Note: the PDK is modified. The flow below ran on IHP SG13G2 with a modified .lib file, in which the cells' delays, pin capacitances and power were randomly rescaled. The results are therefore not those of the original IHP SG13G2. The other PDK files (.lef, .gds, wire RC) are unchanged.

### src/rtl/serial_word_loader.sv
// Serial-to-parallel word loader: packs an LSB-first bit stream into N-bit words
// behind a one-word output register, with sof-based resynchronisation.
module serial_word_loader #(
    parameter int N = 8
) (
    input  logic         clk,
    input  logic         rst,
    input  logic         sin,
    input  logic         sin_valid,
    input  logic         sin_sof,
    output logic         sin_ready,
    output logic [N-1:0] word,
    output logic         word_valid,
    input  logic         word_ready,
    output logic         frame_err
);

    localparam int CW = $clog2(N);
    localparam logic [CW-1:0] LAST_IDX = CW'(N - 1);

    typedef enum logic [1:0] {
        ST_INIT,
        ST_FILL,
        ST_FULL
    } state_t;

    state_t         state_q, state_d;
    logic [CW-1:0]  cnt_q, cnt_d;
    logic [N-1:0]   sr_q, sr_d;
    logic [N-1:0]   word_q, word_d;
    logic           word_valid_q, word_valid_d;
    logic           frame_err_q, frame_err_d;

    logic           accept;
    logic           restart;
    logic [CW-1:0]  idx;
    logic [N-1:0]   assembled;
    logic           load;
    logic           pop;

    // sin_ready decodes the state register only, so word_ready never reaches it combinationally.
    assign sin_ready  = (state_q == ST_FILL);
    assign word       = word_q;
    assign word_valid = word_valid_q;
    assign frame_err  = frame_err_q;

    always_comb begin
        // NOTE: every variable gets a default first so no path through the case infers a latch.
        state_d      = state_q;
        cnt_d        = cnt_q;
        sr_d         = sr_q;
        word_d       = word_q;
        word_valid_d = word_valid_q;
        frame_err_d  = 1'b0;
        load         = 1'b0;

        accept  = sin_valid && (state_q == ST_FILL);
        restart = accept && sin_sof && (cnt_q != '0);
        pop     = word_valid_q && word_ready;

        // A sof in mid-word drops the partial bits and restarts at bit 0.
        idx       = restart ? '0 : cnt_q;
        assembled = restart ? '0 : sr_q;
        assembled[idx] = sin;

        unique case (state_q)
            ST_INIT: begin
                state_d = ST_FILL;
            end
            ST_FILL: begin
                if (accept) begin
                    frame_err_d = restart;
                    if (idx == LAST_IDX) begin
                        cnt_d = '0;
                        if (!word_valid_q || word_ready) begin
                            load   = 1'b1;
                            word_d = assembled;
                            sr_d   = '0;
                        end else begin
                            sr_d    = assembled;
                            state_d = ST_FULL;
                        end
                    end else begin
                        sr_d  = assembled;
                        cnt_d = idx + CW'(1);
                    end
                end
            end
            ST_FULL: begin
                // The output register is necessarily occupied here; move the held word once it drains.
                if (word_ready) begin
                    load    = 1'b1;
                    word_d  = sr_q;
                    sr_d    = '0;
                    state_d = ST_FILL;
                end
            end
            default: begin
                state_d = ST_INIT;
            end
        endcase

        if (load) begin
            word_valid_d = 1'b1;
        end else if (pop) begin
            word_valid_d = 1'b0;
        end
    end

    always_ff @(posedge clk) begin
        if (rst) begin
            state_q      <= ST_INIT;
            cnt_q        <= '0;
            sr_q         <= '0;
            word_q       <= '0;
            word_valid_q <= 1'b0;
            frame_err_q  <= 1'b0;
        end else begin
            state_q      <= state_d;
            cnt_q        <= cnt_d;
            sr_q         <= sr_d;
            word_q       <= word_d;
            word_valid_q <= word_valid_d;
            frame_err_q  <= frame_err_d;
        end
    end

endmodule

### config.mk
export PLATFORM = ihp-sg13g2
export DESIGN_NAME = serial_word_loader
export DESIGN_NICKNAME = d
export VERILOG_FILES = /design/src/rtl/serial_word_loader.sv
export SDC_FILE = /design/constraint.sdc
export NUM_CORES = 1
export LEC_CHECK = 0
export BUFFER_PORTS_ARGS = -buffer_cell sg13g2_buf_4
export CORE_MARGIN = 30
export CORE_UTILIZATION = 50
export DETAILED_ROUTE_END_ITERATION = 6
export LIB_FILES = /design/modified/sg13g2_stdcell_typ_1p20V_25C.lib
export PLACE_DENSITY = 0.72
export SLEW_MARGIN = 40
export SYNTH_ARGS = -nofsm -noshare
export SYNTH_HDL_FRONTEND = slang
export SYNTH_SLANG_ARGS = --single-unit
### constraint.sdc
create_clock -name clk -period 1.4 [get_ports clk]
set_input_delay 0.14 -clock clk [delete_from_list [all_inputs] [get_ports clk]]
set_output_delay 0.14 -clock clk [all_outputs]
set_load 0.02 [all_outputs]
### ihp-sg13g2_excerpts/config.mk
# From ihp-sg13g2/config.mk (excerpt)
# The design's config.mk overrides what is set with ?=.
export DONT_USE_CELLS += \
sg13g2_lgcp_1 \
sg13g2_sighold \
sg13g2_slgcp_1 \
sg13g2_dfrbp_2
export IO_PLACER_V ?= Metal2
export IO_PLACER_H ?= Metal3
export CORE_MARGIN ?= 17.5
export PLACE_DENSITY ?= 0.65
export MIN_ROUTING_LAYER    ?= Metal2
export MAX_ROUTING_LAYER    ?= Metal5
### ihp-sg13g2_excerpts/tech.lef
# From ihp-sg13g2/lef/sg13g2_tech.lef (excerpt)
LAYER Metal1
  TYPE ROUTING ;
  DIRECTION HORIZONTAL ;
  PITCH 0.42 ;
  WIDTH 0.16 ;
END Metal1
LAYER Metal2
  TYPE ROUTING ;
  DIRECTION VERTICAL ;
  PITCH 0.48 ;
  WIDTH 0.20 ;
END Metal2
LAYER Metal3
  TYPE ROUTING ;
  DIRECTION HORIZONTAL ;
  PITCH 0.42 ;
  WIDTH 0.20 ;
END Metal3
LAYER Metal4
  TYPE ROUTING ;
  DIRECTION VERTICAL ;
  PITCH 0.48 ;
  WIDTH 0.20 ;
END Metal4
LAYER Metal5
  TYPE ROUTING ;
  DIRECTION HORIZONTAL ;
  PITCH 0.42 ;
  WIDTH 0.20 ;
END Metal5
# From ihp-sg13g2/lef/sg13g2_stdcell.lef (excerpt)
SITE CoreSite
  CLASS CORE ;
  SIZE 0.48 BY 3.78 ;
END CoreSite
### ihp-sg13g2_excerpts/setRC.tcl
# From ihp-sg13g2/setRC.tcl (excerpt)
# Resistance in kohm and capacitance in pF, per um of wire. Final timing uses extracted values instead.
set_layer_rc -layer Metal2 -resistance 2.53519E-03 -capacitance 1.69121E-04
set_layer_rc -layer Metal3 -resistance 1.54329E-03 -capacitance 1.82832E-04
set_layer_rc -layer Metal4 -resistance 6.31424E-04 -capacitance 1.66454E-04
set_layer_rc -layer Metal5 -resistance 6.84051E-04 -capacitance 8.57431E-05
set_wire_rc -signal -resistance 2.07259E-03 -capacitance 1.73072E-04
set_wire_rc -clock -resistance 2.48603E-03 -capacitance 1.44812E-04
### ihp-sg13g2_excerpts/modified/cells.lib
/* Modified .lib (not the original IHP SG13G2 values) */
/* Excerpt of the modified library that the flow read. It holds, for a selection of cell families,
   the type with the most total area after synthesis of the first run. It also covers part of the
   worst setup path after synthesis of the first run. Delay tables are given for some arcs of that
   path, cut to the rows and columns near its slews and loads. Further tables are examples, with
   their first few index points only. Everything else is left out. */
/* /design/modified/sg13g2_stdcell_typ_1p20V_25C.lib (modified) */
library (sg13g2_stdcell_typ_1p20V_25C) {
  delay_model : table_lookup;
  capacitive_load_unit (1,pf);
  leakage_power_unit : "1pW";
  time_unit : "1ns";
  voltage_unit : "1V";
  input_threshold_pct_fall : 50;
  input_threshold_pct_rise : 50;
  nom_voltage : 1.2;
  output_threshold_pct_fall : 50;
  output_threshold_pct_rise : 50;
  slew_lower_threshold_pct_fall : 20;
  slew_lower_threshold_pct_rise : 20;
  slew_upper_threshold_pct_fall : 80;
  slew_upper_threshold_pct_rise : 80;
  power_lut_template (POWER_7x7ds1) {
    variable_1 : input_transition_time;
    variable_2 : total_output_net_capacitance;
  }
  lu_table_template (TIMING_DELAY_7x7ds1) {
    variable_1 : input_net_transition;
    variable_2 : total_output_net_capacitance;
  }
  power_lut_template (passive_POWER_7x1ds1) {
    variable_1 : input_transition_time;
  }
  cell (sg13g2_a21oi_1) {
    area : 9.072;
    cell_leakage_power : 155.689;
    pin (Y) {
      direction : "output";
      function : "!((A1*A2)+B1)";
      timing () {
        related_pin : "A1";
        timing_sense : negative_unate;
        timing_type : combinational;
        cell_rise (TIMING_DELAY_7x7ds1) {
          index_1 ("0.0186, 0.0966, 0.174");
          index_2 ("0.001, 0.0234, 0.039");
          values ( \
            "0.0440956, 0.167981, 0.252612", \
            "0.0682889, 0.198492, 0.283522", \
            "0.0815324, 0.224145, 0.310256" \
          );
        }
      }
      internal_power () {
        related_pin : "B1";
        rise_power (POWER_7x7ds1) {
          index_1 ("0.0186, 0.0966, 0.174");
          index_2 ("0.001, 0.0234, 0.039");
          values ( \
            "0.00264574, 0.00317362, 0.00312492", \
            "0.00257561, 0.00288001, 0.00293668", \
            "0.00275729, 0.0027897, 0.0028599" \
          );
        }
      }
    }
    pin (A1) {
      direction : "input";
      capacitance : 0.00289336;
      rise_capacitance : 0.00286648;
      fall_capacitance : 0.00292024;
    }
    pin (A2) {
      direction : "input";
      capacitance : 0.00292751;
      rise_capacitance : 0.00297199;
      fall_capacitance : 0.00288303;
    }
    pin (B1) {
      direction : "input";
      capacitance : 0.00276316;
      rise_capacitance : 0.00283085;
      fall_capacitance : 0.00269548;
    }
  }
  cell (sg13g2_and2_1) {
    area : 9.072;
    cell_leakage_power : 123.849;
    pin (X) {
      direction : "output";
      function : "(A*B)";
      timing () {
        related_pin : "A";
        timing_sense : positive_unate;
        timing_type : combinational;
        cell_rise (TIMING_DELAY_7x7ds1) {
          index_1 ("0.0186, 0.0966, 0.174");
          index_2 ("0.001, 0.0234, 0.039");
          values ( \
            "0.0762421, 0.155344, 0.205603", \
            "0.11326, 0.193482, 0.243653", \
            "0.137553, 0.218724, 0.269155" \
          );
        }
      }
    }
    pin (A) {
      direction : "input";
      capacitance : 0.0019832;
      rise_capacitance : 0.00198461;
      fall_capacitance : 0.00198178;
    }
    pin (B) {
      direction : "input";
      capacitance : 0.00197817;
      rise_capacitance : 0.00201981;
      fall_capacitance : 0.00193654;
    }
  }
  cell (sg13g2_buf_1) {
    area : 7.2576;
    cell_leakage_power : 145.618;
    pin (X) {
      direction : "output";
      function : "A";
    }
    pin (A) {
      direction : "input";
      capacitance : 0.00178808;
      rise_capacitance : 0.00181126;
      fall_capacitance : 0.0017649;
    }
  }
  cell (sg13g2_buf_2) {
    area : 9.072;
    pin (X) {
      direction : "output";
      function : "A";
      timing () {
        related_pin : "A";
        timing_sense : positive_unate;
        timing_type : combinational;
        cell_rise (TIMING_DELAY_7x7ds1) {
          index_1 ("0.0186, 0.0966, 0.174");
          index_2 ("0.001, 0.0468");
          values ( \
            "0.0835418, 0.188041", \
            "0.139328, 0.245437", \
            "0.175422, 0.283739" \
          );
        }
      }
    }
    pin (A) {
      direction : "input";
      capacitance : 0.00206922;
      rise_capacitance : 0.00210377;
      fall_capacitance : 0.00203466;
    }
  }
  cell (sg13g2_dfrbpq_1) {
    area : 48.9888;
    cell_leakage_power : 479.885;
    pin (Q) {
      direction : "output";
      function : "IQ";
      timing () {
        related_pin : "CLK";
        timing_sense : non_unate;
        timing_type : rising_edge;
        cell_rise (TIMING_DELAY_7x7ds1) {
          index_1 ("0.0186, 0.0966");
          index_2 ("0.001, 0.0234, 0.039");
          values ( \
            "0.206332, 0.292454, 0.349631", \
            "0.255926, 0.342807, 0.400137" \
          );
        }
      }
    }
    pin (CLK) {
      direction : "input";
      capacitance : 0.00199417;
      rise_capacitance : 0.00213793;
      fall_capacitance : 0.00182645;
      internal_power () {
        rise_power (passive_POWER_7x1ds1) {
          index_1 ("0.0186, 0.0966");
          values ( \
            "0.0140294, 0.0135388" \
          );
        }
      }
    }
    pin (D) {
      direction : "input";
      capacitance : 0.00102213;
      rise_capacitance : 0.00101486;
      fall_capacitance : 0.0010294;
    }
    pin (RESET_B) {
      direction : "input";
      capacitance : 0.0036624;
      rise_capacitance : 0.00366954;
      fall_capacitance : 0.00365643;
    }
    ff (IQ,IQN) {
      clear : "RESET_B'";
      clocked_on : "CLK";
      next_state : "D";
    }
  }
  cell (sg13g2_inv_1) {
    area : 5.4432;
    cell_leakage_power : 58.593;
    pin (Y) {
      direction : "output";
      function : "!(A)";
      timing () {
        related_pin : "A";
        timing_sense : negative_unate;
        timing_type : combinational;
        cell_rise (TIMING_DELAY_7x7ds1) {
          index_1 ("0.0186, 0.0966");
          index_2 ("0.001, 0.0234, 0.039");
          values ( \
            "0.0322866, 0.133288, 0.201175", \
            "0.0625384, 0.199985, 0.270577" \
          );
        }
      }
    }
    pin (A) {
      direction : "input";
      capacitance : 0.00278143;
      rise_capacitance : 0.00283162;
      fall_capacitance : 0.00273124;
    }
  }
  cell (sg13g2_mux2_1) {
    area : 18.144;
    cell_leakage_power : 490.215;
    pin (X) {
      direction : "output";
      function : "(!S*A0)+(S*A1)";
      timing () {
        related_pin : "A0";
        timing_sense : positive_unate;
        timing_type : combinational;
        cell_rise (TIMING_DELAY_7x7ds1) {
          index_1 ("0.0186, 0.0966");
          index_2 ("0.001, 0.0234, 0.039");
          values ( \
            "0.116644, 0.220909, 0.286447", \
            "0.169077, 0.273834, 0.339514" \
          );
        }
      }
    }
    pin (A0) {
      direction : "input";
      capacitance : 0.00264152;
      rise_capacitance : 0.00268186;
      fall_capacitance : 0.00260118;
    }
    pin (A1) {
      direction : "input";
      capacitance : 0.00274038;
      rise_capacitance : 0.00278056;
      fall_capacitance : 0.0027002;
    }
    pin (S) {
      direction : "input";
      capacitance : 0.00479779;
      rise_capacitance : 0.00484176;
      fall_capacitance : 0.00475383;
    }
  }
  cell (sg13g2_nand4_1) {
    area : 10.8864;
    cell_leakage_power : 86.0775;
    pin (Y) {
      direction : "output";
      function : "!(A*B*C*D)";
      timing () {
        related_pin : "A";
        timing_sense : negative_unate;
        timing_type : combinational;
        cell_fall (TIMING_DELAY_7x7ds1) {
          index_1 ("0.0186, 0.0966");
          index_2 ("0.001, 0.0234");
          values ( \
            "0.0811419, 0.335418", \
            "0.118263, 0.382691" \
          );
        }
      }
    }
    pin (A) {
      direction : "input";
      capacitance : 0.00203843;
      rise_capacitance : 0.00206075;
      fall_capacitance : 0.0020161;
    }
    pin (B) {
      direction : "input";
      capacitance : 0.00213734;
      rise_capacitance : 0.00220596;
      fall_capacitance : 0.00206872;
    }
    pin (C) {
      direction : "input";
      capacitance : 0.00215064;
      rise_capacitance : 0.00222828;
      fall_capacitance : 0.002073;
    }
    pin (D) {
      direction : "input";
      capacitance : 0.00212953;
      rise_capacitance : 0.0022161;
      fall_capacitance : 0.00204297;
    }
  }
  cell (sg13g2_nor2_1) {
    area : 7.2576;
    cell_leakage_power : 145.945;
    pin (Y) {
      direction : "output";
      function : "!(A+B)";
    }
    pin (A) {
      direction : "input";
      capacitance : 0.00261498;
      rise_capacitance : 0.00259047;
      fall_capacitance : 0.00263949;
    }
    pin (B) {
      direction : "input";
      capacitance : 0.00251039;
      rise_capacitance : 0.00257378;
      fall_capacitance : 0.00244699;
    }
  }
  cell (sg13g2_nor2b_1) {
    area : 9.072;
    pin (Y) {
      direction : "output";
      function : "!(A+!B_N)";
      timing () {
        related_pin : "B_N";
        timing_sense : positive_unate;
        timing_type : combinational;
        cell_fall (TIMING_DELAY_7x7ds1) {
          index_1 ("0.0966, 0.174, 0.3294");
          index_2 ("0.001, 0.0234");
          values ( \
            "0.107096, 0.171094", \
            "0.131143, 0.196279", \
            "0.164483, 0.232666" \
          );
        }
      }
    }
    pin (A) {
      direction : "input";
      capacitance : 0.00251419;
      rise_capacitance : 0.00257775;
      fall_capacitance : 0.00245064;
    }
    pin (B_N) {
      direction : "input";
      capacitance : 0.0019487;
      rise_capacitance : 0.00197467;
      fall_capacitance : 0.00192274;
    }
  }
  cell (sg13g2_nor2b_2) {
    area : 12.7008;
    pin (Y) {
      direction : "output";
      function : "!(A+!B_N)";
      timing () {
        related_pin : "B_N";
        timing_sense : positive_unate;
        timing_type : combinational;
        cell_rise (TIMING_DELAY_7x7ds1) {
          index_1 ("0.0186, 0.0966");
          index_2 ("0.001, 0.0468, 0.078");
          values ( \
            "0.0911265, 0.248219, 0.352385", \
            "0.135237, 0.292467, 0.396964" \
          );
        }
      }
    }
    pin (A) {
      direction : "input";
      capacitance : 0.00487762;
      rise_capacitance : 0.00501206;
      fall_capacitance : 0.00474318;
    }
    pin (B_N) {
      direction : "input";
      capacitance : 0.0023052;
      rise_capacitance : 0.00234352;
      fall_capacitance : 0.00226689;
    }
  }
  cell (sg13g2_o21ai_1) {
    area : 9.072;
    cell_leakage_power : 208.956;
    pin (Y) {
      direction : "output";
      function : "!((A1+A2)*B1)";
      timing () {
        related_pin : "A1";
        timing_sense : negative_unate;
        timing_type : combinational;
        cell_rise (TIMING_DELAY_7x7ds1) {
          index_1 ("0.0966, 0.174, 0.3294");
          index_2 ("0.001, 0.0234");
          values ( \
            "0.132534, 0.355884", \
            "0.158299, 0.394433", \
            "0.19485, 0.464984" \
          );
        }
      }
      internal_power () {
        related_pin : "B1";
        rise_power (POWER_7x7ds1) {
          index_1 ("0.0186, 0.0966");
          index_2 ("0.001, 0.0234");
          values ( \
            "0.0027273, 0.00355435", \
            "0.00248032, 0.00317425" \
          );
        }
      }
    }
    pin (A1) {
      direction : "input";
      capacitance : 0.00246123;
      rise_capacitance : 0.00252885;
      fall_capacitance : 0.00239361;
    }
    pin (A2) {
      direction : "input";
      capacitance : 0.00243864;
      rise_capacitance : 0.0025751;
      fall_capacitance : 0.00230217;
    }
    pin (B1) {
      direction : "input";
      capacitance : 0.00234303;
      rise_capacitance : 0.00240872;
      fall_capacitance : 0.00227734;
    }
  }
  cell (sg13g2_or3_1) {
    area : 12.7008;
    cell_leakage_power : 208.488;
    pin (X) {
      direction : "output";
      function : "(A+B+C)";
      timing () {
        related_pin : "A";
        timing_sense : positive_unate;
        timing_type : combinational;
        cell_rise (TIMING_DELAY_7x7ds1) {
          index_1 ("0.0186, 0.0966");
          index_2 ("0.001, 0.0234, 0.039");
          values ( \
            "0.0800499, 0.163924, 0.218125", \
            "0.130748, 0.215111, 0.269262" \
          );
        }
      }
    }
    pin (A) {
      direction : "input";
      capacitance : 0.00267206;
      rise_capacitance : 0.00268295;
      fall_capacitance : 0.00266117;
    }
    pin (B) {
      direction : "input";
      capacitance : 0.00260346;
      rise_capacitance : 0.00264131;
      fall_capacitance : 0.00256561;
    }
    pin (C) {
      direction : "input";
      capacitance : 0.00247517;
      rise_capacitance : 0.00257437;
      fall_capacitance : 0.00237598;
    }
  }
  cell (sg13g2_tiehi) {
    area : 7.2576;
    cell_leakage_power : 70.8406;
    pin (L_HI) {
      direction : "output";
      function : "1";
    }
  }
}
(results with the modified .lib)
Word level (Yosys, flattened, before mapping) --
Index checks and enable logic that the tools add are counted.
Word-level totals: register bits 23, bits in latches 0, memory bits (writable) 0, bits in read-only memories 0, output and inout bits 11, logic and storage cells 63, memories kept 0
Operators by class: add/sub/neg operators 1, $mul 0, divide/modulo/power cells 0, order comparisons 2, equality and inequality tests 8, shift operators 0, mux-type cells 28, bitwise gates (word level) 2, reductions and logical operators 16
Operators with widths (number):
- 8-bit 2-to-1 mux | 9
- 8-bit case mux with 2 select lines | 2
- 8-bit bitwise mux | 1
- 2-bit 2-to-1 mux | 4
- 1-bit 2-to-1 mux | 7
- 3-bit 2-to-1 mux | 2
- 2-bit by 1-bit inequality test with 1-bit output, second input constant | 3
- 2-bit case mux with 3 select lines | 1
- 1-bit logical AND | 5
- 5-bit AND reduction | 1
- 3-bit by 4-bit less-than comparator with 1-bit output, second input constant | 1
- 2-bit inequality test, second input constant | 2
- 4-bit AND reduction | 1
- 2-bit nonzero test | 2
- 3-bit by 1-bit adder with 3-bit output, second input constant | 1
- 1-bit demux with 3-bit select | 1
- 3-bit equality test, second input constant | 1
- 3-bit by 1-bit greater-or-equal comparator with 1-bit output, second input constant | 1
- 3-bit AND reduction | 1
- 3-bit nonzero test | 1
- 3-bit OR reduction | 1
- 2-bit by 1-bit equality test with 1-bit output, second input constant | 1
- 2-bit equality test, second input constant | 1
- 2-bit zero test | 1
- other kinds (5) | 6

Logic depth before layout (Yosys ltp) --
Gate-level depths: netlist of the first run.
depth after elaboration 14, gate-level depth with buffers 7

Worst setup path after synthesis of the first run --
No wires, ideal clock.
path kind register to register, start register state_q[0], end register word_q[1], in the netlist word[1], setup time 0.161 ns, arrival 1.300 ns, path slack -0.060 ns, stages on the path, launching flop included 7, buffers on the path 1, clock period less this slack 1.460 ns, cells stage by stage dfrbpq_1 -> nor2b_2 -> nand4_1 -> o21ai_1 -> buf_2 -> nand4_1 -> nor2b_1
On the way: word-level cells in the longest chain between the ends 14
RTL lines:
- start: declaration | line 27 | state_t state_q, state_d;
- start signal: assignment | line 119 | state_q <= state_d;
- 2-bit by 1-bit equality test with 1-bit output (*)
- via sin_ready | line 11 | output logic sin_ready,
- 1-bit logical AND | line 57 | accept = sin_valid && (state_q == ST_FILL);
- 1-bit logical AND (2 in series) | line 58 | restart = accept && sin_sof && (cnt_q != '0);
- 3-bit 2-to-1 mux | line 62 | idx = restart ? '0 : cnt_q;
- 3-bit by 4-bit less-than comparator with 1-bit output (not written as such) or 3-bit by 1-bit greater-or-equal comparator with 1-bit output (tied branches) | line 64 | assembled[idx] = sin;
- 1-bit logical AND (not written as such) | line 64
- 1-bit 2-to-1 mux (not written as such) | line 64
- 1-bit demux with 3-bit select | line 64
- 8-bit bitwise mux | line 64
- 8-bit 2-to-1 mux | line 75 | if (!word_valid_q || word_ready) begin
- 8-bit 2-to-1 mux | line 73 | if (idx == LAST_IDX) begin
- 8-bit 2-to-1 mux | line 71 | if (accept) begin
- 8-bit case mux with 2 select lines | line 66 | unique case (state_q)
- end signal: assignment | line 122 | word_q <= word_d;
- end: declaration | line 30 | logic [N-1:0] word_q, word_d;
Mark *: on every way through the listed nets, which the timed path passes. The rest lies on a longest branch. The select of a mux whose other input is x is not followed. A chain may end at the register's enable or synchronous reset.

Worst setup path after layout of the first run --
start register state_q[0], end register word_q[1], in the netlist word[1]
On the way: word-level cells in the longest chain between the ends 14
RTL lines (line):
- 2-bit by 1-bit equality test with 1-bit output | 57, 66
- 1-bit logical AND | 57
- 1-bit logical AND (2 in series) | 58
- 3-bit 2-to-1 mux | 62
- 3-bit by 4-bit less-than comparator with 1-bit output (not written as such) or 3-bit by 1-bit greater-or-equal comparator with 1-bit output (tied branches) | 64
- 1-bit logical AND (not written as such) | 64
- 1-bit 2-to-1 mux (not written as such) | 64
- 1-bit demux with 3-bit select | 64
- 8-bit bitwise mux | 64
- 8-bit 2-to-1 mux | 75
- 8-bit 2-to-1 mux | 73
- 8-bit 2-to-1 mux | 71
- 8-bit case mux with 2 select lines | 66
Parallel ways exist; a longest one is shown, timed or not. The select of a mux whose other input is x is not followed.

The excerpt's cells in the synthesized netlist of the first run --
Cells by type:
- dfrbpq_1 | number 23, total area 1126.7 sq um
- o21ai_1 | number 27, total area 244.9 sq um
- a21oi_1 | number 23, total area 208.7 sq um
- nand4_1 | number 10, total area 108.9 sq um
- nor2_1 | number 15, total area 108.9 sq um
- buf_1 | number 9, total area 65.3 sq um
- and2_1 | number 6, total area 54.4 sq um
- nor2b_1 | number 6, total area 54.4 sq um
- mux2_1 | number 2, total area 36.3 sq um
- inv_1 | number 6, total area 32.7 sq um
- buf_2 | number 3, total area 27.2 sq um
- nor2b_2 | number 1, total area 12.7 sq um
- or3_1 | number 1, total area 12.7 sq um
- tiehi | number 1, total area 7.3 sq um
- other types (14) | number 45, total area 464.3 sq um
- all cells | number 178, total area 2565.4 sq um

Cell delays on the worst setup path before layout of the first run --
No wires, ideal clock.
Launch: path kind register to register, clock arrival at the launching flip-flop 0.0000 ns
Arcs:
- dfrbpq_1 | arc CLK->Q, edge in and out rise->rise, slew at the input 0.0000 ns, load 0.0132 pF, arc delay 0.2412 ns, arrival at the output 0.2412 ns
- nor2b_2 | arc B_N->Y, edge in and out rise->rise, slew at the input 0.0843 ns, load 0.0360 pF, arc delay 0.2484 ns, arrival at the output 0.4896 ns
- nand4_1 | arc C->Y, edge in and out rise->fall, slew at the input 0.1947 ns, load 0.0048 pF, arc delay 0.2257 ns, arrival at the output 0.7153 ns
- o21ai_1 | arc A1->Y, edge in and out fall->rise, slew at the input 0.1480 ns, load 0.0021 pF, arc delay 0.1611 ns, arrival at the output 0.8764 ns
- buf_2 | arc A->X, edge in and out rise->rise, slew at the input 0.0976 ns, load 0.0227 pF, arc delay 0.1900 ns, arrival at the output 1.0664 ns
- nand4_1 | arc A->Y, edge in and out rise->fall, slew at the input 0.0883 ns, load 0.0019 pF, arc delay 0.1252 ns, arrival at the output 1.1915 ns
- nor2b_1 | arc B_N->Y, edge in and out fall->fall, slew at the input 0.1003 ns, load 0.0010 pF, arc delay 0.1083 ns, arrival at the output 1.2999 ns
At the end point: arrival 1.2999 ns, data required time 1.2394 ns, path slack -0.0604 ns

(results with the modified .lib)
==> flow_metrics.py, run 1 <==
metrics = {
    "run_status": {
        "status": "finished, violations left",
        "violations": "setup timing",
    },
    "route": {
        "post_route_ant_nets": 0,
        "first_pass_iters": 4,
        "metal4_wirelength_um": 839,
        "post_drt_wl_per_cell_um": 23.6,
        "drc": 0,
        "route.layer.metal2.wl_mm": 2.97,
        "viasPerCell": 6.28,
        "drt-initial-drc-count": 155,
        "metal3RoutedLength_mm": 2.60,
        "final_routed_wirelength_mm": 6.43,
        "dr_total_vias": 1708,
    },
    "placed_design": {
        "placement.io_buffers": 16,
        "place_congestion": 0.487,
        "dpl.hpwl_mm": 4.53,
        "dp_slack_ns": -0.172,
    },
    "cells_and_area": {
        "layout.nets": 277,
        "post_route_cells_drive_above_1_share_pct": 22.1,
        "n_antenna_cell": 0,
        "finish.utilization_pct": 73.8,
        "syn_to_final_growth_pct": 39.0,
    },
    "timing": {
        "max_slew.worst_pin.slew_ns": 0.251,
        "maxSlewHeadroom_pct": 90.0,
        "fin_hold_ws_ns": 0.0412,
        "hold_violations": 0,
        "setup_tns_ns": -1.21,
        "rsz_0062_raised_after_global_routing": "yes",
        "timing.final.crit_share_pct": 111,
        "final-max-slew-violation-count": 0,
        "achievable-frequency_mhz": 643,
        "min_period_ns": 1.56,
        "final-setup-viol-count": 15,
        "clock_skew_ns": 0.00724,
        "setup_ws_ns": -0.156,
        "drv_fanout": 0,
    },
    "die": {
        "effective_utilization_at_floorplan_pct": 53.1,
        "standard_cell_core_area_sq_um": 4830,
        "placementRows": 18,
        "die_width_um": 132,
        "fp.dieH_um": 132,
        "number_of_tap_instances": 0,
        "die_ar_sq_um": 17300,
        "pin_count": 17,
    },
    "logic_synthesis": {
        "yosysTopAreaCell": "sg13g2_dfrbpq_1",
        "syn_avg_cell_area_sq_um": 14.4,
        "syn-cell-area_sq_um": 2570,
        "seq_area_frac_synth_pct": 43.9,
        "yosys-top-cells-count": "27 x sg13g2_o21ai_1, 23 x sg13g2_a21oi_1, 23 x sg13g2_dfrbpq_1",
        "yosysMostFrequentCell": "sg13g2_o21ai_1",
        "seq_cells_post_synth": 23,
        "syn-instance-count": 178,
        "synth-warning-count": 1,
        "post-synth-top-area-fraction_pct": 43.9,
        "synthDistinctLibCells": 28,
        "dominantRegCellSynth": "sg13g2_dfrbpq_1",
        "synth_top_cells_by_area": "sg13g2_dfrbpq_1 44%, sg13g2_o21ai_1 9.5%, sg13g2_a21oi_1 8.1%",
    },
    "global_route": {
        "grt_pass1_wl_mm": 9.53,
        "grt_overflow": 0,
        "gr-usage-all-layers_pct": 4.71,
        "via_count_of_the_first_global_routing_pass": 1596,
        "largest_net_degree_at_the_start_of_global_routing": 9,
        "grt_antenna_before_repair": 0,
    },
    "setup_path": {
        "cp_max_fo": 4,
        "cp_num_buf_inv": 2,
        "criticalPathCategory": "flip-flop to flip-flop",
        "timing.critical_path.to_type": "flip-flop",
        "worst_ep_arrival_time_ns": 1.68,
        "worstPathCellList": "nor2b_2 > nand4_1 > o21ai_1 > buf_2 > buf_8 > o21ai_1 > nor2b_1",
        "worst_path_largest_cell_delay_ns": 0.27,
        "required_ns": 1.53,
        "crit_path_frequent_cell": "sg13g2_o21ai_1",
        "crit_path_start_kind": "flip-flop",
        "critPathTopFamily": "simple AND/OR/NAND/NOR gates",
        "critical-path-slowest-cell": "sg13g2_dfrbpq_2",
    },
    "power_and_ir_drop": {
        "power.static_leakage_nw": 126,
        "total_power_mw": 1.54,
        "power-per-cell-area_nw_per_um2": 431,
        "vdd.ir_drop.worst_mv": 5.07,
    },
    "clock_network": {
        "post_cts_hold_buffer_count": 0,
        "worst_setup_hold_path_clk_slew_ns": 0.06,
        "clock_latency_at_the_later_pin_of_the_worst_skew_pair_ns": 0.29,
        "cts_root_buf": "sg13g2_buf_4",
        "cts_inserted_buffers": 5,
        "tritoncts": "done",
        "htreeDepth": 2,
        "ctsLongestPathBuffers": 2,
        "cts_num_sinks": 23,
    },
    "min_path": {
        "hold_class": "input port to flip-flop",
    },
    "flow_run": {
        "cap_violations": 0,
    },
}
-- registers in the layout, summed over array words and instances (netlist names) --
name        flops
state_q         2
frame_err       1
word            8
word_valid      1
sr_q            8
cnt_q           3
-- cell type report --
cell class,instances,area [sq um]
Clock buffer,8,96.2
Timing Repair Buffer,77,816
Inverter,7,41.7
Multi-Input combinational cell,134,1320
Tie cell,23,167
Sequential cell,23,1130
Fill cell,230,1270
-- cell families (layout without fill, tap and decap cells) --
logic type             after synthesis  in the layout  share of synthesized area [%]
muxes                                2              2                           1.41
other                                1             23                          0.283
DFF                                 23             23                           43.9
buffers and inverters               20             92                           6.08
AOI/OAI and AO/OA                   60             60                           22.5
and+or+nand+nor                     72             72                           25.8
-- worst paths after layout --
kind	start	cells after the start	to	slack, ns
setup / recovery	state_q[0]$_SDFFE_PP0P_	7	word[1]$_SDFFE_PP0P_	-0.16
hold reg to reg	sr_q[0]$_SDFFE_PP0P_	2	word[0]$_SDFFE_PP0P_	0.40
setup reg to reg	state_q[0]$_SDFFE_PP0P_	7	word[1]$_SDFFE_PP0P_	-0.16
hold / removal	rst	2	cnt_q[1]$_SDFFE_PP0P_	0.04
-- power breakdown --
part	internal [mW]	switching (mW)
logic	0.0549	0.0619
clock network	0.170	0.122
registers	1.13	0.00193
total	1.35	0.186
-- worst reg2reg max path: cells and delay by family (launching register included) --
kind | cells | stage delay [ns]
and+or+nand+nor | 3 | 0.44
buffers and inverters | 2 | 0.35
DFF | 1 | 0.27
AOI/OAI and AO/OA | 2 | 0.34
-- layout by cell type, fill, tap and decap left out, types with 7 or more instances in the layout --
master            n
sg13g2_tiehi     23
sg13g2_nor2_1    13
sg13g2_nand2_1   10
sg13g2_nand4_1   10
sg13g2_a21oi_1   22
sg13g2_buf_4     21
sg13g2_dfrbpq_1  21
sg13g2_o21ai_1   27
sg13g2_buf_2     16
sg13g2_buf_8      7
sg13g2_buf_1     41
-- routing by layer --
layer	global-route usage, %	vias to the layer above	part of all wire, %
Metal2	11.9	734	46
Metal4	0	4	13
Metal5	0	-	0.37
Metal3	7.47	157	40
Metal1	-	813	-
-- repair_timing --
item	4_1_cts	5_1_grt
endpoints found under the hold margin	0	0
pin swaps	13	15
setup buffers	16	7
setup endpoints to repair	16	19
resized for setup	19	17
-- through the flow --
stage	std cells	area, sq um
5_1_grt	272	3570
3_3_place_gp	247	3170
2_1_floorplan	200	2730
4_1_cts	269	3450
6_report	272	3570
3_5_place_dp	247	3170
(Power assumes the default switching activity.)
==> run 2, diff against run 1 <==
--- a/config.mk
+++ b/config.mk
@@ -5,12 +5,13 @@
 export SDC_FILE = /design/constraint.sdc
 export NUM_CORES = 1
 export LEC_CHECK = 0
+export ABC_AREA = 1
 export BUFFER_PORTS_ARGS = -buffer_cell sg13g2_buf_4
 export CORE_MARGIN = 30
 export CORE_UTILIZATION = 50
 export DETAILED_ROUTE_END_ITERATION = 6
 export LIB_FILES = /design/modified/sg13g2_stdcell_typ_1p20V_25C.lib
-export PLACE_DENSITY = 0.72
+export PLACE_DENSITY = 0.69
 export SLEW_MARGIN = 40
 export SYNTH_ARGS = -nofsm -noshare
 export SYNTH_HDL_FRONTEND = slang
==> constraint.sdc (replaced) <==
create_clock -name clk -period 2 [get_ports clk]
set_input_delay 0.2 -clock clk [delete_from_list [all_inputs] [get_ports clk]]
set_output_delay 0.2 -clock clk [all_outputs]
set_load 0.02 [all_outputs]
(results with the modified .lib)
==> flow_metrics.py, run 2 <==
metrics = {
    "route": {
        "post_route_ant_nets": 0,
        "first_pass_iters": 4,
        "metal4_wirelength_um": 140,
        "dr_total_vias": 1330,
        "final_routed_wirelength_mm": 4.79,
        "viasPerCell": 5.59,
        "drt-initial-drc-count": 89,
        "post_drt_wl_per_cell_um": 20.1,
        "route.layer.metal2.wl_mm": 2.67,
        "drc": 0,
        "metal3RoutedLength_mm": 1.95,
    },
    "clock_network": {
        "postCtsResizedCells": 0,
        "post_cts_hold_buffer_count": 0,
        "post_cts_setup_driven_buffer_insertion_count": 0,
        "cts_num_sinks": 23,
        "ctsLongestPathBuffers": 2,
        "clock_latency_at_the_later_pin_of_the_worst_skew_pair_ns": 0.29,
        "tritoncts": "done",
        "cts_root_buf": "sg13g2_buf_4",
        "htreeDepth": 2,
        "worst_setup_hold_path_clk_slew_ns": 0.06,
        "cts_inserted_buffers": 5,
    },
    "setup_path": {
        "worst-r2r-setup-slack_ns": 0.30,
        "crit_path_start_kind": "flip-flop",
        "cp_max_fo": 8,
        "crit_path_frequent_cell": "sg13g2_nor2_1",
        "critical-path-slowest-cell": "sg13g2_dfrbpq_1",
        "required_ns": 2.14,
        "worstSetupStartpoint": "state_q[0]$_SDFFE_PP0P_",
        "critPathTopFamily": "simple AND/OR/NAND/NOR gates",
        "worstReg2RegStart": "state_q[0]$_SDFFE_PP0P_",
        "worstPathCellList": "inv_4 > nor3_2 > buf_1 > nor2_1 > a21oi_1 > nand2_1 > nor2b_1 > nor2_1",
        "criticalPathCategory": "flip-flop to flip-flop",
        "crit-reg2reg-capture": "word[5]$_SDFFE_PP0P_",
        "reg2regPathDepth": 8,
        "worst_path_largest_cell_delay_ns": 0.31,
        "cp_num_buf_inv": 2,
        "worst_ep_arrival_time_ns": 1.84,
        "timing.critical_path.to_type": "flip-flop",
    },
    "logic_synthesis": {
        "synth_comb_area_leader": "simple AND/OR/NAND/NOR gates",
        "seq_cells_post_synth": 23,
        "synth_compound_gate_area_share_pct": 16.1,
        "synthDistinctLibCells": 25,
        "syn-instance-count": 192,
        "syn_avg_cell_area_sq_um": 13.6,
        "syn-cell-area_sq_um": 2610,
        "synth.mux.area_fraction_pct": 0,
        "synthXorXnorAreaFrac_pct": 0,
        "synth-warning-count": 1,
        "seq_area_frac_synth_pct": 43.1,
        "yosysTopAreaCell": "sg13g2_dfrbpq_1",
        "synth_top_cells_by_area": "sg13g2_dfrbpq_1 43%, sg13g2_nand2_1 11%, sg13g2_a21oi_1 9.0%",
        "yosysMostFrequentCell": "sg13g2_nand2_1",
        "synthSimpleGateAreaFrac_pct": 32.3,
        "dominantRegCellSynth": "sg13g2_dfrbpq_1",
        "post-synth-top-area-fraction_pct": 43.1,
        "yosys-top-cells-count": "41 x sg13g2_nand2_1, 26 x sg13g2_a21oi_1, 23 x sg13g2_dfrbpq_1",
    },
    "min_path": {
        "worst_hold_path.endpoint": "state_q[1]$_SDFFE_PP0P_",
        "hold_class": "input port to flip-flop",
        "whs_path_depth": 2,
        "holdCritStartpoint": "rst",
    },
    "cells_and_area": {
        "multi_input_comb_area_sq_um": 1270,
        "layoutNonFillerInstCount": 238,
        "finish.utilization_pct": 59.2,
        "post_route_cells_drive_above_1_share_pct": 18.9,
        "commonest_non_fill_non_tap_cell_in_the_layout": "sg13g2_nand2_1",
        "syn_to_final_growth_pct": 17.1,
        "fillers": 303,
        "layout.nets": 245,
        "regArea_sq_um": 1130,
        "final_cell_mix": "41 x sg13g2_nand2_1, 26 x sg13g2_a21oi_1, 23 x sg13g2_dfrbpq_1, 23 x sg13g2_tiehi, 21 x sg13g2_buf_4",
        "n_antenna_cell": 0,
    },
    "power_and_ir_drop": {
        "vdd.ir_drop.worst_mv": 2.42,
        "total_power_mw": 1.06,
        "power.static_leakage_nw": 173,
        "power-per-cell-area_nw_per_um2": 348,
    },
    "flow_run": {
        "cap_violations": 0,
    },
    "timing": {
        "max_slew.worst_pin.slew_ns": 0.292,
        "min_period_ns": 1.70,
        "achievable-frequency_mhz": 589,
        "timing.final.crit_share_pct": 84.9,
        "clock_skew_ns": 0.00789,
        "drv_fanout": 0,
        "rsz_0062_raised_after_global_routing": "no",
        "final-max-slew-violation-count": 0,
        "fin_hold_ws_ns": 0.0969,
        "hold_violations": 0,
        "final-setup-viol-count": 0,
        "setup_tns_ns": 0,
        "maxSlewHeadroom_pct": 88.4,
    },
    "die": {
        "die_ar_sq_um": 17500,
        "effective_utilization_at_floorplan_pct": 50.6,
        "placementRows": 19,
        "standard_cell_core_area_sq_um": 5170,
        "number_of_tap_instances": 0,
        "die_width_um": 132,
        "pin_count": 17,
        "fp.dieH_um": 132,
    },
    "global_route": {
        "grt_overflow": 0,
        "grt_antenna_before_repair": 0,
        "via_count_of_the_first_global_routing_pass": 1329,
        "grt_pass1_wl_mm": 7.85,
        "gr-usage-all-layers_pct": 3.95,
        "largest_net_degree_at_the_start_of_global_routing": 9,
    },
    "placed_design": {
        "placedCellCount": 232,
        "dpl.hpwl_mm": 3.87,
        "placement.io_buffers": 16,
        "place_congestion": 0.481,
    },
    "run_status": {
        "status": "completed",
    },
}
==> run 2: cell count changes in the layout (fill, tap and decap cells not counted), sizes merged, moves of 7 or more <==
cell / change
nand4: -10
nor2: +7
o21ai: -19
nand2: +34
buf: -55
inv: +14
==> run 2: layer usage <==
metal   share of wire, %  up-vias  GRT usage, %
Metal1                 -      710             -
Metal2                56      586          10.5
Metal3                41       31          5.75
Metal4               2.9        3         0.131
Metal5              0.63        -             0
==> run 2: per-stage QoR <==
step	worst slack, ns	area [sq um]
2_1_floorplan	0.644	2770
3_5_place_dp	0.317	2980
5_1_grt	0.0976	3060
6_report	0.303	3060
4_1_cts	0.317	3060
3_3_place_gp	0.374	2980
==> run 2: logic make-up after synthesis <==
logic type | after synthesis
AO/OA/AOI/OAI | 43
buffers and inverters | 27
flip-flops | 23
other | 1
AND/OR/NAND/NOR | 98
==> run 2: cell type report <==
class,count,area share [%]
multi-input combinational,141,41.4
sequential,23,36.8
timing repair buffer,24,9.48
tie,23,5.45
inverter,21,4.27
clock buffer,6,2.67
==> run 2: worst reg2reg max path: stages, from the launching register on <==
cell and delay (ns):
sg13g2_dfrbpq_1 0.31, sg13g2_inv_4 0.08, sg13g2_nor3_2 0.17, sg13g2_buf_1 0.29, sg13g2_nor2_1 0.21, sg13g2_a21oi_1 0.24
sg13g2_nand2_1 0.13, sg13g2_nor2b_1 0.09, sg13g2_nor2_1 0.05
==> run 2: worst max path at each step <==
stage	end	slack (ns)	cells after the start
after floorplan	word[7]$_SDFFE_PP0P_	0.64	9
after global placement	word[1]$_SDFFE_PP0P_	0.37	8
after detailed placement	word[5]$_SDFFE_PP0P_	0.32	9
after CTS	word[5]$_SDFFE_PP0P_	0.32	8
after global routing	word[3]$_SDFFE_PP0P_	0.1	8
final	word[5]$_SDFFE_PP0P_	0.30	8
==> run 2: where the power goes <==
part | total, mW | switching, mW | internal (mW)
Combinational | 0.0742 | 0.0435 | 0.0306
Sequential | 0.804 | 0.00525 | 0.798
Clock | 0.187 | 0.0802 | 0.107
Total | 1.06 | 0.129 | 0.936
